<file path="src/rtl/fib_wb_responder.sv">
// Wishbone classic responder for an iterative Fibonacci engine.
// The host writes n and START to CTRL, polls STATUS (or waits on irq_o) and
// reads fib(n) mod 2**FN_W from RESULT.
// Optional feature macro: FIB_WB_IRQ_EN (IE bit and irq_o = DONE & IE).
// Ports:
//   wb_clk_i, wb_rst_i      clock, synchronous active-high reset
//   wbs_cyc_i/stb_i/we_i    bus cycle, strobe, write enable
//   wbs_sel_i[3:0]          byte-lane enables for writes
//   wbs_adr_i[31:0]         byte address, register offset in [3:2]
//   wbs_dat_i[31:0]         write data
//   wbs_ack_o               single-cycle acknowledge
//   wbs_dat_o[31:0]         read data, zero outside ack
//   irq_o                   level interrupt
module fib_wb_responder #(
  parameter logic [31:0] BASE_ADDR = 32'h3000_0000,
  parameter int unsigned N_W       = 8,
  parameter int unsigned FN_W      = 32
) (
  input  logic        wb_clk_i,
  input  logic        wb_rst_i,
  input  logic        wbs_cyc_i,
  input  logic        wbs_stb_i,
  input  logic        wbs_we_i,
  input  logic [3:0]  wbs_sel_i,
  input  logic [31:0] wbs_adr_i,
  input  logic [31:0] wbs_dat_i,
  output logic        wbs_ack_o,
  output logic [31:0] wbs_dat_o,
  output logic        irq_o
);

  localparam logic [1:0] OFF_CTRL   = 2'd0;
  localparam logic [1:0] OFF_STATUS = 2'd1;
  localparam logic [1:0] OFF_RESULT = 2'd2;

  localparam logic [0:0] ST_IDLE = 1'b0;
  localparam logic [0:0] ST_RUN  = 1'b1;

  logic [0:0]      state, state_nxt;
  logic [N_W-1:0]  n_reg, n_nxt;
  logic [N_W-1:0]  cnt, cnt_nxt;
  logic [N_W-1:0]  iter, iter_nxt;
  logic [FN_W-1:0] a, a_nxt, b, b_nxt;
  logic [FN_W-1:0] result, result_nxt;
  logic            a_ovf, a_ovf_nxt, b_ovf, b_ovf_nxt;
  logic            done, done_nxt, ovf, ovf_nxt;
  logic            ack_nxt, irq_nxt;
  logic [31:0]     dat_nxt;

  logic            addr_hit_c, req_c, wr_c;
  logic [1:0]      off_c;
  logic [FN_W:0]   sum_c;
  logic [31:0]     rdata_c;

`ifdef FIB_WB_IRQ_EN
  logic ie, ie_nxt;
  logic unused_bits;
  assign unused_bits = ^{wbs_dat_i[31:10], wbs_adr_i[1:0], wbs_sel_i[3:2]};
`else
  logic ie;
  logic unused_bits;
  assign ie          = 1'b0;
  assign unused_bits = ^{wbs_dat_i[31:9], wbs_adr_i[1:0], wbs_sel_i[3:2]};
`endif

  // Request decode; ~ack enforces one access per two cycles
  assign addr_hit_c = (wbs_adr_i[31:4] == BASE_ADDR[31:4]);
  assign req_c      = wbs_cyc_i & wbs_stb_i & addr_hit_c & ~wbs_ack_o;
  assign wr_c       = req_c & wbs_we_i;
  assign off_c      = wbs_adr_i[3:2];
  // Extra MSB carries the overflow of the b-path addition
  assign sum_c      = {1'b0, a} + {1'b0, b};

  // Read mux, sampled from pre-edge register values
  always_comb begin
    rdata_c = '0;
    case (off_c)
      OFF_CTRL: begin
        rdata_c[N_W-1:0] = n_reg;
        rdata_c[9]       = ie;
      end
      OFF_STATUS: rdata_c[2:0] = {ovf, (state == ST_RUN), done};
      OFF_RESULT: rdata_c = 32'(result);
      default:    rdata_c = 32'(iter);
    endcase
  end

  // Next-state: bus writes first, then the engine step so completion wins
  always_comb begin
    state_nxt  = state;
    n_nxt      = n_reg;
    cnt_nxt    = cnt;
    iter_nxt   = iter;
    a_nxt      = a;
    b_nxt      = b;
    a_ovf_nxt  = a_ovf;
    b_ovf_nxt  = b_ovf;
    result_nxt = result;
    done_nxt   = done;
    ovf_nxt    = ovf;
`ifdef FIB_WB_IRQ_EN
    ie_nxt     = ie;
`endif
    ack_nxt    = req_c;
    dat_nxt    = (req_c && !wbs_we_i) ? rdata_c : 32'h0;

    if (wr_c) begin
      case (off_c)
        OFF_CTRL: begin
          if (wbs_sel_i[0]) n_nxt = wbs_dat_i[N_W-1:0];
          if (wbs_sel_i[1]) begin
`ifdef FIB_WB_IRQ_EN
            ie_nxt = wbs_dat_i[9];
`endif
            if (wbs_dat_i[8] && state == ST_IDLE) begin
              state_nxt = ST_RUN;
              a_nxt     = '0;
              b_nxt     = FN_W'(1);
              a_ovf_nxt = 1'b0;
              b_ovf_nxt = 1'b0;
              cnt_nxt   = wbs_sel_i[0] ? wbs_dat_i[N_W-1:0] : n_reg;
              iter_nxt  = '0;
              done_nxt  = 1'b0;
              ovf_nxt   = 1'b0;
            end
          end
        end
        OFF_STATUS: begin
          if (wbs_sel_i[0]) begin
            if (wbs_dat_i[0]) done_nxt = 1'b0;
            if (wbs_dat_i[2]) ovf_nxt  = 1'b0;
          end
        end
        default: ;
      endcase
    end

    if (state == ST_RUN) begin
      if (cnt == '0) begin
        result_nxt = a;
        done_nxt   = 1'b1;
        ovf_nxt    = a_ovf;
        state_nxt  = ST_IDLE;
      end else begin
        a_nxt     = b;
        b_nxt     = sum_c[FN_W-1:0];
        // Overflow flag follows the same a/b shift as the values
        a_ovf_nxt = b_ovf;
        b_ovf_nxt = a_ovf | b_ovf | sum_c[FN_W];
        cnt_nxt   = cnt - N_W'(1);
        iter_nxt  = iter + N_W'(1);
      end
    end

`ifdef FIB_WB_IRQ_EN
    irq_nxt = done_nxt & ie_nxt;
`else
    irq_nxt = 1'b0;
`endif
  end

  // State and output registers
  always_ff @(posedge wb_clk_i) begin
    if (wb_rst_i) begin
      state     <= ST_IDLE;
      n_reg     <= '0;
      cnt       <= '0;
      iter      <= '0;
      a         <= '0;
      b         <= '0;
      a_ovf     <= 1'b0;
      b_ovf     <= 1'b0;
      result    <= '0;
      done      <= 1'b0;
      ovf       <= 1'b0;
`ifdef FIB_WB_IRQ_EN
      ie        <= 1'b0;
`endif
      wbs_ack_o <= 1'b0;
      wbs_dat_o <= 32'h0;
      irq_o     <= 1'b0;
    end else begin
      state     <= state_nxt;
      n_reg     <= n_nxt;
      cnt       <= cnt_nxt;
      iter      <= iter_nxt;
      a         <= a_nxt;
      b         <= b_nxt;
      a_ovf     <= a_ovf_nxt;
      b_ovf     <= b_ovf_nxt;
      result    <= result_nxt;
      done      <= done_nxt;
      ovf       <= ovf_nxt;
`ifdef FIB_WB_IRQ_EN
      ie        <= ie_nxt;
`endif
      wbs_ack_o <= ack_nxt;
      wbs_dat_o <= dat_nxt;
      irq_o     <= irq_nxt;
    end
  end

endmodule

</file>
<file path="config.mk">
export PLATFORM = ihp-sg13g2
export DESIGN_NAME = fib_wb_responder
export DESIGN_NICKNAME = d
export VERILOG_FILES = /design/src/rtl/fib_wb_responder.sv
export SDC_FILE = /design/constraint.sdc
export NUM_CORES = 1
export LEC_CHECK = 0
export BUFFER_PORTS_ARGS = -buffer_cell sg13g2_buf_2
export CORE_ASPECT_RATIO = 1.75
export CORE_MARGIN = 22
export CORE_UTILIZATION = 59
export CTS_CLUSTER_SIZE = 5
export DETAILED_ROUTE_END_ITERATION = 16
export PLACE_DENSITY = 0.82
export SYNTH_ARGS = -nofsm -noshare
export SYNTH_HDL_FRONTEND = slang
export SYNTH_SLANG_ARGS = --single-unit
export TNS_END_PERCENT = 30
</file>
<file path="constraint.sdc">
create_clock -name wb_clk_i -period 3 [get_ports wb_clk_i]
set_input_delay 0.15 -clock wb_clk_i [delete_from_list [all_inputs] [get_ports wb_clk_i]]
set_output_delay 0.15 -clock wb_clk_i [all_outputs]
set_load 0.02 [all_outputs]
</file>
==> metrics.md, run 1 <==
| Metric | Value |
|---|---|
| CTS resizes | `0` |
| Inserted Clock Buffers | `just under 50` |
| Worst-Skew Late Latency | `0.36 ns` |
| Area grow syn2layout | `18.1%` |
| Critical Path Start Type | `flip-flop` |
| DRC viols | `0` |
| Critical Path End Type | `flip-flop` |
| CTS max path bufs | `3` |
| Fin util | `70.6%` |
| CP max FO | `8` |
| CTS H-Tree Depth | `5` |
| Total GRT Usage | `8.83%` |
| Pins Over Slew Limit | `0` |
| Minimum clock period | `2.39 ns` |
| Slew headroom | `80.5%` |
| Largest net degree at the start of global routing | `17` |
| CP cell instances | `nor3_1 -> nand2_1 -> nor2_1 -> nand2b_1 -> nor3_1 -> nor2_2 -> buf_1 -> buf_1 -> buf_1 -> buf_1 -> buf_1 -> a22oi_1 -> nor2_1` |
| Register area share after synthesis | `48.5%` |
| Slew @ Worst Pin | `0.490 ns` |
| FMAX | `around 420 MHz` |
| Hold WC Path Type | `input port to flip-flop` |
| CTS Hold Buffers Added | `0` |
| IO Port Bufs | `78` |
| Layer with the highest usage | `Metal2` |
| Gp weighted congestion | `0.585` |
| CTS tree | `done` |
| Cells after DPL | `around 1200` |
| Hold Path End | `wbs_ack_o$_SDFF_PP0_` |
| GR Layer Usage Metal4 | `0.296%` |
| Post-Layout Cell Count | `1274` |
| Share of layout cells above drive strength 1 | `10.8%` |
| Root Driver | `buf_8` |
| Period utilization | `79.5%` |
| Failing checks | `max-fanout violations` |
| Status | `finished, violations left` |
| Worst Path Arrival | `2.63 ns` |
| Synth cell types | `39` |
| Initial Utilization | `59.8%` |
| Clk sinks | `158` |
| R2R depth | `13` |
| Core Area | `0.0267 mm2` |
| Cell Area, Placed | `0.0173 mm2` |
| Max-fanout violation count | `1` |
| IO Pins | `107` |
| 1st-pass router iterations | `5` |
| Via/cell ratio | `5.95` |
| Initial DRC count | `528` |
| Antenna Cells | `0` |
| CP max-delay cell | `nor3_1` |
| Crit Path Class | `flip-flop to flip-flop` |
| Clk_skew | `0.00526 ns` |
| Design Area, Final | `0.0188 mm2` |
| N_taps | `0` |
| Reg-to-Reg End | `a[15]$_SDFF_PP0_` |
| Die width | `168 um` |
| Vias | `7586` |
| Routed wire per std cell | `22.8 um` |
| Detailed Route WL | `29000 um` |
| Antenna violations before repair | `0` |
| Synth Warn # | `1` |
| Crit-path max cell delay | `0.32 ns` |
| Critical Path Most Common Cell | `buf_1` |
| Fin Setup TNS | `0 ns` |
| WHS Path Cells | `4` |
| Critical Path RT | `3.24 ns` |
| Max-cap violation count | `0` |
| Synthesized area | `approximately 0.016 mm2` |
| PwrDens | `278 mW/mm2` |
| Vias in the first global route | `7194` |
| # Post-CTS Setup Buffers | `0` |
| Reg-to-reg startpoint | `cnt[1]$_SDFF_PP0_` |
| Final Hold Vio Count | `0` |
| Reg-to-reg slack, setup | `0.61 ns` |
| Unrepaired setup endpoints after global routing | `no` |
| Cells after synthesis | `a little over 1000` |
| Final net count | `1347` |
| Hold Crit Start | `wb_rst_i` |
| Clock transition at the registers of the reported paths | `about 0.030 ns` |
| Row cnt | `57` |
| FF+latch count, synth | `158` |
| HPWL Detailed | `21000 um` |
| Final count of negative-setup-slack endpoints | `0` |
| Pleak | `588 nW` |
| GR Util Metal3 | `a little under an eighth` |
| Remaining global-route overflow | `0` |
| Die area | `0.0440 mm2` |
| Height of the chip | `261 um` |
| Global Route Metal2 Usage | `24.8%` |
| Final ANT Viol Nets | `0` |
| VDD IR max | `7.53 mV` |
| First-pass GRT wire length | `46000 um` |
| Avg Cell Area, Syn | `15.6 um2` |
[metrics by stage]
stage | power (W) | hold slack, ns | setup WS, ns
after floorplan | 0.00293 | 0.255 | 1.15
after global placement | 0.00296 | 0.258 | 0.722
after detailed placement | 0.00296 | 0.259 | 0.651
after CTS | 0.00525 | 0.0147 | 0.652
after global routing | 0.00535 | 0.0235 | 0.416
final | 0.00524 | 0.0442 | 0.615
[cells in the final DEF, fill, tap and decap left out, types with 17 or more instances in the layout]
master,synthesis,final
dfrbpq_1,158,158
xor2_1,20,20
buf_8,3,33
tiehi,1,158
nor2_1,133,133
nand2_1,120,120
o21ai_1,76,76
buf_1,73,70
buf_2,16,78
a22oi_1,63,63
nand2b_1,19,19
inv_1,30,32
xnor2_1,25,25
a21oi_1,87,87
and2_1,40,40
a221oi_1,17,17
[worst max-delay path by stage]
stage | from | cells past startpoint | endpoint
finish | cnt[1]$_SDFF_PP0_ | 13 | a[15]$_SDFF_PP0_
global route | a[8]$_SDFF_PP0_ | 12 | b[22]$_SDFF_PP0_
CTS | cnt[1]$_SDFF_PP0_ | 12 | b[18]$_SDFF_PP0_
detailed placement | wbs_adr_i[27] | 12 | b[15]$_SDFF_PP0_
global placement | cnt[1]$_SDFF_PP0_ | 13 | a[15]$_SDFF_PP0_
floorplan | a[1]$_SDFF_PP0_ | 13 | b[22]$_SDFF_PP0_
[logic make-up (layout without fill, tap and decap cells)]
group | after synthesis | count (layout) | share of synthesized area (%)
and+or+nand+nor | 405 | 405 | 21.2
other | 2 | 159 | 0.0910
AOI/OAI and AO/OA | 259 | 259 | 16.4
DFF | 158 | 158 | 48.5
muxes | 19 | 19 | 2.54
buffers and inverters | 136 | 229 | 7.17
xor gates and xnor gates | 45 | 45 | 4.10
[cell usage after synthesis (all sizes together)]
master | n | share of area [%]
a21oi | 89 | 5.1
xor2 | 20 | 1.8
nand2 | 122 | 5.6
buf | 105 | 6.1
nand4 | 7 | 0.48
or2 | 8 | 0.46
a22oi | 63 | 4.3
mux4 | 3 | 0.72
inv | 30 | 1.0
xnor2 | 25 | 2.3
nand3 | 11 | 0.63
or4 | 5 | 0.46
nor4 | 14 | 1.0
nor3 | 15 | 0.90
tielo | 1 | 0.046
and4 | 3 | 0.27
a221oi | 17 | 1.5
and2 | 40 | 2.3
nand3b | 10 | 0.80
mux2 | 16 | 1.8
nand2b | 19 | 1.1
dfrbpq | 158 | 49
a21o | 14 | 1.1
o21ai | 76 | 4.3
nor2b | 12 | 0.71
nor2 | 137 | 6.3
and3 | 2 | 0.16
tiehi | 1 | 0.046
dlygate4sd2 | 1 | 0.091
[where the power goes]
part           internal (W)   total, W        switching, W
clock network       0.00158    0.00229            0.000712
registers           0.00285    0.00285  0.0000000000000199
logic             0.0000295  0.0000906           0.0000610
[worst max-delay path, delay by kind of cell (launching register included)]
family | cells | cell delay (ns)
simple gates | 7 | 1.10
buf+inv | 5 | 0.86
flops | 1 | 0.20
compound gates | 1 | 0.11
[final cells by class]
type                            count  area (um2)
Clock inverter                      2        10.9
Fill cell                        1297        7850
Clock buffer                       49        1500
Multi-Input combinational cell    728        7050
Sequential cell                   158        7740
Timing Repair Buffer              148        1220
Inverter                           30         163
Tie cell                          159        1150
[per-layer routing]
| layer | routed length [um] | up-vias | part of all wire [%] |
|---|---|---|---|
| Metal5 | 0 | - | 0 |
| Metal3 | 11200 | 216 | 39 |
| Metal4 | 1240 | 0 | 4.3 |
| Metal1 | - | 3953 | - |
| Metal2 | 16500 | 3417 | 57 |
Power figures use the tool's default switching activity.
==> inputs of run 2 (changes only) <==
CORE_UTILIZATION = 53   (was 59)
PLACE_DENSITY = 0.78   (was 0.82)
clock period = 2 ns   (was 3 ns; I/O delays follow)
==> run 2 against run 1 <==
The flow finishes with violations (max-fanout violations, negative setup slack). Clock power increased by 50%. Setup slack got worse by 0.67 ns. Die area increased by 8.8%. Register-to-register slack got worse by 0.67 ns. Largest cell class unchanged. Highest routed layer is now Metal5. Cell count increased by 6.2%. Power increased by 50%. Sequential power increased by 50%. Non-clock buffer count increased by 79. Critical path type unchanged. Clock skew increased by 0.0011 ns. Critical path depth increased by 2. Fmax increased by 16%.
==> metrics.md, run 2 (synthesis gave the netlist of run 1 again) <==
| Metric | Value |
|---|---|
| Largest net degree at the start of global routing | `17 (unchanged)` |
| Failing checks | `max-fanout violations, negative setup slack` |
| Critical Path End Type | `flip-flop` |
| Max-cap violation count | `0 (unchanged)` |
| Remaining global-route overflow | `0 (unchanged)` |
| FMAX | `487 MHz (+16%)` |
| Filler instances | `1445 (+11%)` |
| Hold Crit Start | `wbs_dat_i[2]` |
| Via/cell ratio | `5.77 (-3.1%)` |
| Clock transition at the registers of the reported paths | `0.03 ns (about the same)` |
| Total Power | `0.00787 W (+50%)` |
| Metal3 wire len | `10900 um (-3.2%)` |
| CTS H-Tree Depth | `5 (unchanged)` |
| Minimum clock period | `2.05 ns (-0.330 ns)` |
| Worst Path Arrival | `2.29 ns (-0.34 ns)` |
| Area grow syn2layout | `23.8%` |
| Core Area | `0.0297 mm2 (+11%)` |
| DR WL Metal4 | `1770 um (+43%)` |
| Wl on Metal2 | `17300 um (+5.0%)` |
| Sw Ratio | `14.8% (+0.040 points)` |
| Status | `finished, violations left` |
| Share of layout cells above drive strength 1 | `13.9% (+3.1 points)` |
| Reg-to-reg startpoint | `b[6]$_SDFF_PP0_` |
| Clk sinks | `158 (unchanged)` |
| VDD IR max | `10.4 mV (+38%)` |
| Unrepaired setup endpoints after global routing | `yes` |
| Vias | `7808 (+2.9%)` |
| Die area | `0.0479 mm2 (+8.8%)` |
| Max-fanout violation count | `1 (unchanged)` |
| Routed wire per std cell | `22.2 um (-2.6%)` |
| Critical Path Start Type | `flip-flop` |
| Total GRT Usage | `8.45% (-0.39 points)` |
| Crit Path Class | `flip-flop to flip-flop` |
| Gp weighted congestion | `0.589 (+0.79%)` |
| WHS | `0.0299 ns (-0.0143 ns)` |
| CP max FO | `5 (-3)` |
| Pleak | `745 nW (+27%)` |
| PwrDens | `398 mW/mm2 (+43%)` |
| N_taps | `0 (unchanged)` |
| Detailed Route WL | `30000 um (+3.5%)` |
| Most frequent cells in the layout | `tiehi (158), dfrbpq_1 (153), nor2_1 (130)` |
| Initial DRC count | `528 (unchanged)` |
| Final ANT Viol Nets | `0 (unchanged)` |
| Pins Over Slew Limit | `0 (unchanged)` |
| Slew @ Worst Pin | `0.312 ns (-0.178 ns)` |
| CTS tree | `done` |
| Initial Utilization | `53.7% (-6.1 points)` |
| Final Hold Vio Count | `0 (unchanged)` |
| Critical Path RT | `2.24 ns (-1.00 ns)` |
| Period utilization | `103% (+23 points)` |
| Row cnt | `60 (+5.3%)` |
| Clk_skew | `0.00633 ns (+0.00107 ns)` |
| CTS max path bufs | `3 (unchanged)` |
| DRC viols | `0 (unchanged)` |
| Antenna Cells | `0 (unchanged)` |
| HPWL Detailed | `22500 um (+7.2%)` |
| Worst-Skew Late Latency | `0.36 ns (about the same)` |
| Internal power | `0.00670 W (+50%)` |
| Inserted Clock Buffers | `49 (unchanged)` |
| First-pass GRT wire length | `47200 um (+2.4%)` |
| Die width | `175 um (+4.1%)` |
| Commonest non-fill, non-tap cell in the layout | `tiehi` |
| Seq pwr share | `54.4% (about the same)` |
| Net Sw Power | `0.00116 W (+51%)` |
| 1st-pass router iterations | `4 (-1)` |
| Vias in the first global route | `7347 (+2.1%)` |
| Height of the chip | `273 um (+4.6%)` |
| Root Driver | `buf_8` |
| Final net count | `1426 (+5.9%)` |
| Critical Path Start | `b[6]$_SDFF_PP0_` |
| IO Port Bufs | `78 (unchanged)` |
| Logic pwr share | `1.8% (about the same)` |
| Final setup margin | `-0.0548 ns (-0.670 ns)` |
| Slew headroom | `87.6% (+7.1 points)` |
| Final count of negative-setup-slack endpoints | `2 (+2)` |
| IO Pins | `107 (unchanged)` |
| Antenna violations before repair | `0 (unchanged)` |
| Clock power frac | `43.8% (about the same)` |
| Hold WC Path Type | `input port to flip-flop` |
==> run 2: changes by cell type in the layout (fill, tap and decap cells not counted), sizes merged <==
cell	delta
buf	+72
dlygate4sd3	+7
==> run 2: what timing repair did <==
action | CTS | global route
setup buffers | 10 | 8
pin swaps | 12 | 33
endpoints found under the hold margin | 10 | 0
setup endpoints to repair | 2 | 28
gates resized for setup | 6 | 21
hold buffers | 7 | 0
==> run 2: worst paths after layout <==
path / endpoint / cells after the start / slack [ns]
worst min register to register: wbs_dat_o[23]$_SDFF_PP0_ / 1 / 0.26
worst min-delay path: n_reg[2]$_SDFFE_PP0P_ / 3 / 0.03
worst max-delay path: b[21]$_SDFF_PP0_ / 15 / -0.05
worst max register to register: b[21]$_SDFF_PP0_ / 15 / -0.05
==> run 2: worst max-delay path, stage by stage, from the launching register on <==
cell and delay [ns]:
dfrbpq_2 0.20, a22oi_1 0.13, o21ai_1 0.13, nor2_1 0.08
a221oi_1 0.09, buf_2 0.11, buf_8 0.08, o21ai_1 0.13
inv_1 0.07, a221oi_1 0.25, buf_1 0.13, a21o_1 0.11
o21ai_1 0.07, xnor2_1 0.11, mux2_1 0.19, a21oi_2 0.06
==> run 2: cell type report <==
class	instances	area, um2	area share (%)
Multi-Input combinational cell	728	7120	36.1
Clock inverter	2	10.9	0.0551
Clock buffer	49	1500	7.62
Sequential cell	158	7750	39.2
Tie cell	159	1150	5.84
Timing Repair Buffer	227	2040	10.4
Inverter	30	163	0.827
==> run 2: per-layer routing <==
layer | global-route usage (%) | vias to the layer above | part of all wire (%)
Metal1 | - | 4110 | -
Metal2 | 24.7 | 3408 | 58
Metal3 | 10.6 | 288 | 36
Metal4 | 0.308 | 2 | 5.9
Metal5 | 0 | - | 0.043
==> run 2: power by group through the flow <==
stage	logic, W	registers [W]	clock network, W
floorplan	0.0000789	0.00432	0
global placement	0.000126	0.00432	0
detailed placement	0.000127	0.00432	0
CTS	0.000137	0.00428	0.00348
global route	0.000160	0.00428	0.00362
finish	0.000144	0.00428	0.00344
==> run 2: stage by stage <==
stage	instance area [um2]	worst slack, ns	std cells	TNS (ns)	util (%)
2_1_floorplan	17100	0.152	1181	0	-
3_3_place_gp	17900	0.0497	1281	0	60.2
3_5_place_dp	17900	-0.0282	1281	-0.0282	60.2
4_1_cts	19600	-0.0133	1349	-0.0133	66.1
5_1_grt	19700	-0.190	1353	-1.41	66.5
6_report	19700	-0.0548	1353	-0.0849	66.5
==> inputs of run 3 (changes only) <==
--- a/config.mk
+++ b/config.mk
@@ -8,8 +8,10 @@
 export BUFFER_PORTS_ARGS = -buffer_cell sg13g2_buf_2
+export CELL_PAD_IN_SITES_DETAIL_PLACEMENT = 1
+export CELL_PAD_IN_SITES_GLOBAL_PLACEMENT = 1
 export CORE_ASPECT_RATIO = 1.75
-export CORE_MARGIN = 22
-export CORE_UTILIZATION = 53
+export CORE_MARGIN = 25
+export CORE_UTILIZATION = 42
 export CTS_CLUSTER_SIZE = 5
 export DETAILED_ROUTE_END_ITERATION = 16
-export PLACE_DENSITY = 0.78
+export PLACE_DENSITY_LB_ADDON = 0.1
 export SYNTH_ARGS = -nofsm -noshare
==> constraint.sdc (replaced) <==
create_clock -name wb_clk_i -period 2 [get_ports wb_clk_i]
set_input_delay 0.4 -clock wb_clk_i [delete_from_list [all_inputs] [get_ports wb_clk_i]]
set_output_delay 0.4 -clock wb_clk_i [all_outputs]
set_load 0.02 [all_outputs]
==> run 3 against run 2 <==
The flow still finishes with violations (max-fanout violations, negative setup slack). Global-route usage is 1.0 points lower. Combinational power decreased by 6%. Clock skew is 0.00080 ns higher. Non-clock buffer count grew 29. Register-to-register slack better by 0.02 ns. Wire length grew 10%. Final area increased by 1.5%. Cell count grew 2.1%. Die area increased by 27%. Critical endpoint is now b[22]$_SDFF_PP0_.
==> metrics.md, run 3 (synthesis gave the netlist of run 1 again) <==
| Metric | Value |
|---|---|
| Minimum clock period | `2.03 ns (-0.0224 ns)` |
| Cell Area, Placed | `0.0184 mm2 (+2.7%)` |
| Final count of negative-setup-slack endpoints | `3 (+1)` |
| Row cnt | `67 (+12%)` |
| Inserted Clock Buffers | `49 (unchanged)` |
| Via/cell ratio | `5.48 (-5.0%)` |
| Critical Path End Type | `flip-flop` |
| Vias in the first global route | `7971 (+8.5%)` |
| Worst Path Arrival | `2.28 ns (about the same)` |
| Period utilization | `102% (-1.1 points)` |
| Gp weighted congestion | `0.547 (-7.2%)` |
| Antenna violations before repair | `0 (unchanged)` |
| Sw Ratio | `14.9% (+0.086 points)` |
| Worst-Skew Late Latency | `0.38 ns (+0.02 ns)` |
| HPWL Detailed | `25800 um (+14%)` |
| Die area | `0.0607 mm2 (+27%)` |
| WHS | `0.167 ns (+0.137 ns)` |
| Pins Over Slew Limit | `0 (unchanged)` |
| Final ANT Viol Nets | `0 (unchanged)` |
| FMAX | `492 MHz (+1.1%)` |
| Initial Utilization | `43.0% (-11 points)` |
| DR WL Metal4 | `443 um (-75%)` |
| Status | `finished, violations left` |
| Clock transition at the registers of the reported paths | `0.03 ns (about the same)` |
| R2R depth | `13 (-2)` |
| CTS H-Tree Depth | `5 (unchanged)` |
| CTS tree | `done` |
| Antenna Cells | `0 (unchanged)` |
| Fin util | `54.1% (-12 points)` |
| IO Port Bufs | `78 (unchanged)` |
| Crit Path Class | `flip-flop to flip-flop` |
| Max-cap violation count | `0 (unchanged)` |
| Fin Setup TNS | `-0.0444 ns (+0.0405 ns)` |
| N_taps | `0 (unchanged)` |
| Final net count | `1455 (+2.0%)` |
| Max-fanout violation count | `1 (unchanged)` |
| Slew headroom | `87.8% (+0.23 points)` |
| Clk_skew | `0.00713 ns (+0.000800 ns)` |
| Metal3 wire len | `12500 um (+15%)` |
| Remaining global-route overflow | `0 (unchanged)` |
| CTS max path bufs | `3 (unchanged)` |
| Detailed Route WL | `33100 um (+10%)` |
| Reg-to-Reg End | `b[22]$_SDFF_PP0_` |
| PwrDens | `393 mW/mm2 (-1.4%)` |
| Share of layout cells above drive strength 1 | `14.4% (+0.50 points)` |
| Unrepaired setup endpoints after global routing | `yes` |
| Pleak | `1030 nW (+38%)` |
| Critical Path Start | `b[6]$_SDFF_PP0_` |
| Root Driver | `buf_8` |
| Die width | `197 um (+13%)` |
| Critical Path RT | `2.25 ns (about the same)` |
| Final Hold Vio Count | `0 (unchanged)` |
| IO Pins | `107 (unchanged)` |
| Commonest non-fill, non-tap cell in the layout | `tiehi` |
| First-pass GRT wire length | `52300 um (+11%)` |
| Wl on Metal2 | `20100 um (+16%)` |
| Most frequent cells in the layout | `tiehi (158), dfrbpq_1 (156), nor2_1 (132)` |
| Net Sw Power | `0.00117 W (+0.60%)` |
| Internal power | `0.00670 W (about the same)` |
| Clk sinks | `158 (unchanged)` |
| Slew @ Worst Pin | `0.306 ns (-0.00585 ns)` |
| Largest net degree at the start of global routing | `17 (unchanged)` |
| Critical Path Sink | `b[22]$_SDFF_PP0_` |
| Initial DRC count | `413 (-22%)` |
| Height of the chip | `308 um (+13%)` |
| Reg-to-reg startpoint | `b[6]$_SDFF_PP0_` |
| Failing checks | `max-fanout violations, negative setup slack` |
| Design Area, Final | `0.0200 mm2 (+1.5%)` |
| Routed wire per std cell | `23.9 um (+8.0%)` |
| 1st-pass router iterations | `4 (unchanged)` |
| Clock power frac | `43.9% (about the same)` |
| Seq pwr share | `54.4% (about the same)` |
| Final setup margin | `-0.0324 ns (+0.0224 ns)` |
| Logic pwr share | `1.7% (about the same)` |
| Area grow syn2layout | `25.7%` |
| VDD IR max | `6.29 mV (-40%)` |
| CP max FO | `4 (-1)` |
| Vias | `7576 (-3.0%)` |
| Reg-to-reg slack, setup | `-0.03 ns (+0.02 ns)` |
| Total GRT Usage | `7.41% (-1.0 points)` |
| Core Area | `0.0371 mm2 (+25%)` |
| DRC viols | `0 (unchanged)` |
| Critical Path Start Type | `flip-flop` |
| Hold WC Path Type | `input port to flip-flop` |
run 3: critical path, cell delays in order, from the launching register on:
cell,delay [ns]
dfrbpq_2,0.20
a22oi_1,0.10
o21ai_1,0.14
nand4_1,0.18
a221oi_1,0.17
buf_1,0.12
a21oi_2,0.04
nor4_2,0.17
a221oi_1,0.17
a221oi_1,0.12
nand3b_1,0.12
xor2_1,0.12
mux2_1,0.18
a21oi_1,0.07
run 3: area by class of cell:
class | instances | area [um2]
clock buffer | 49 | 1500
clock inverter | 2 | 10.9
fill | 2604 | 17000
inverter | 30 | 163
multi-input combinational | 728 | 7110
sequential | 158 | 7740
tie | 159 | 1150
timing repair buffer | 256 | 2360
run 3: power groups by stage:
stage	registers (W)	logic, W	clock network, W
finish	0.00428	0.000135	0.00346
global route	0.00428	0.000153	0.00366
CTS	0.00428	0.000130	0.00351
detailed placement	0.00432	0.000129	0
global placement	0.00432	0.000128	0
floorplan	0.00432	0.0000789	0
run 3: worst min path at each step:
stage,end,startpoint,slack (ns),depth (start not counted)
global placement,wbs_dat_o[11]$_SDFF_PP0_,result[11]$_SDFFE_PP0P_,0.26,1
finish,done$_SDFF_PP0_,wb_rst_i,0.17,2
CTS,n_reg[0]$_SDFFE_PP0P_,wb_rst_i,0.14,2
floorplan,wbs_dat_o[10]$_SDFF_PP0_,result[10]$_SDFFE_PP0P_,0.25,1
global route,done$_SDFF_PP0_,wb_rst_i,0.14,2
detailed placement,wbs_dat_o[27]$_SDFF_PP0_,result[27]$_SDFFE_PP0P_,0.26,1
run 3: what timing repair did:
action | CTS | global route
setup endpoints to repair | 10 | 48
setup buffers | 1 | 9
hold buffers | 0 | 0
pin swaps | 8 | 22
gates resized for setup | 3 | 12
run 3: routing by layer:
| metal | global-route usage (%) | part of all wire [%] | up-vias |
|---|---|---|---|
| Metal3 | 10.1 | 38 | 77 |
| Metal5 | 0 | 0 | - |
| Metal2 | 20.7 | 61 | 3328 |
| Metal4 | 0.0730 | 1.3 | 0 |
| Metal1 | - | - | 4171 |
run 3: per-stage QoR:
stage / setup WS, ns / std cells / total power [W]
after global routing: -0.231 / 1382 / 0.00809
after floorplan: 0.0988 / 1181 / 0.00439
after global placement: -0.0795 / 1321 / 0.00444
after detailed placement: -0.103 / 1321 / 0.00445
after CTS: -0.0380 / 1373 / 0.00791
final: -0.0324 / 1382 / 0.00787
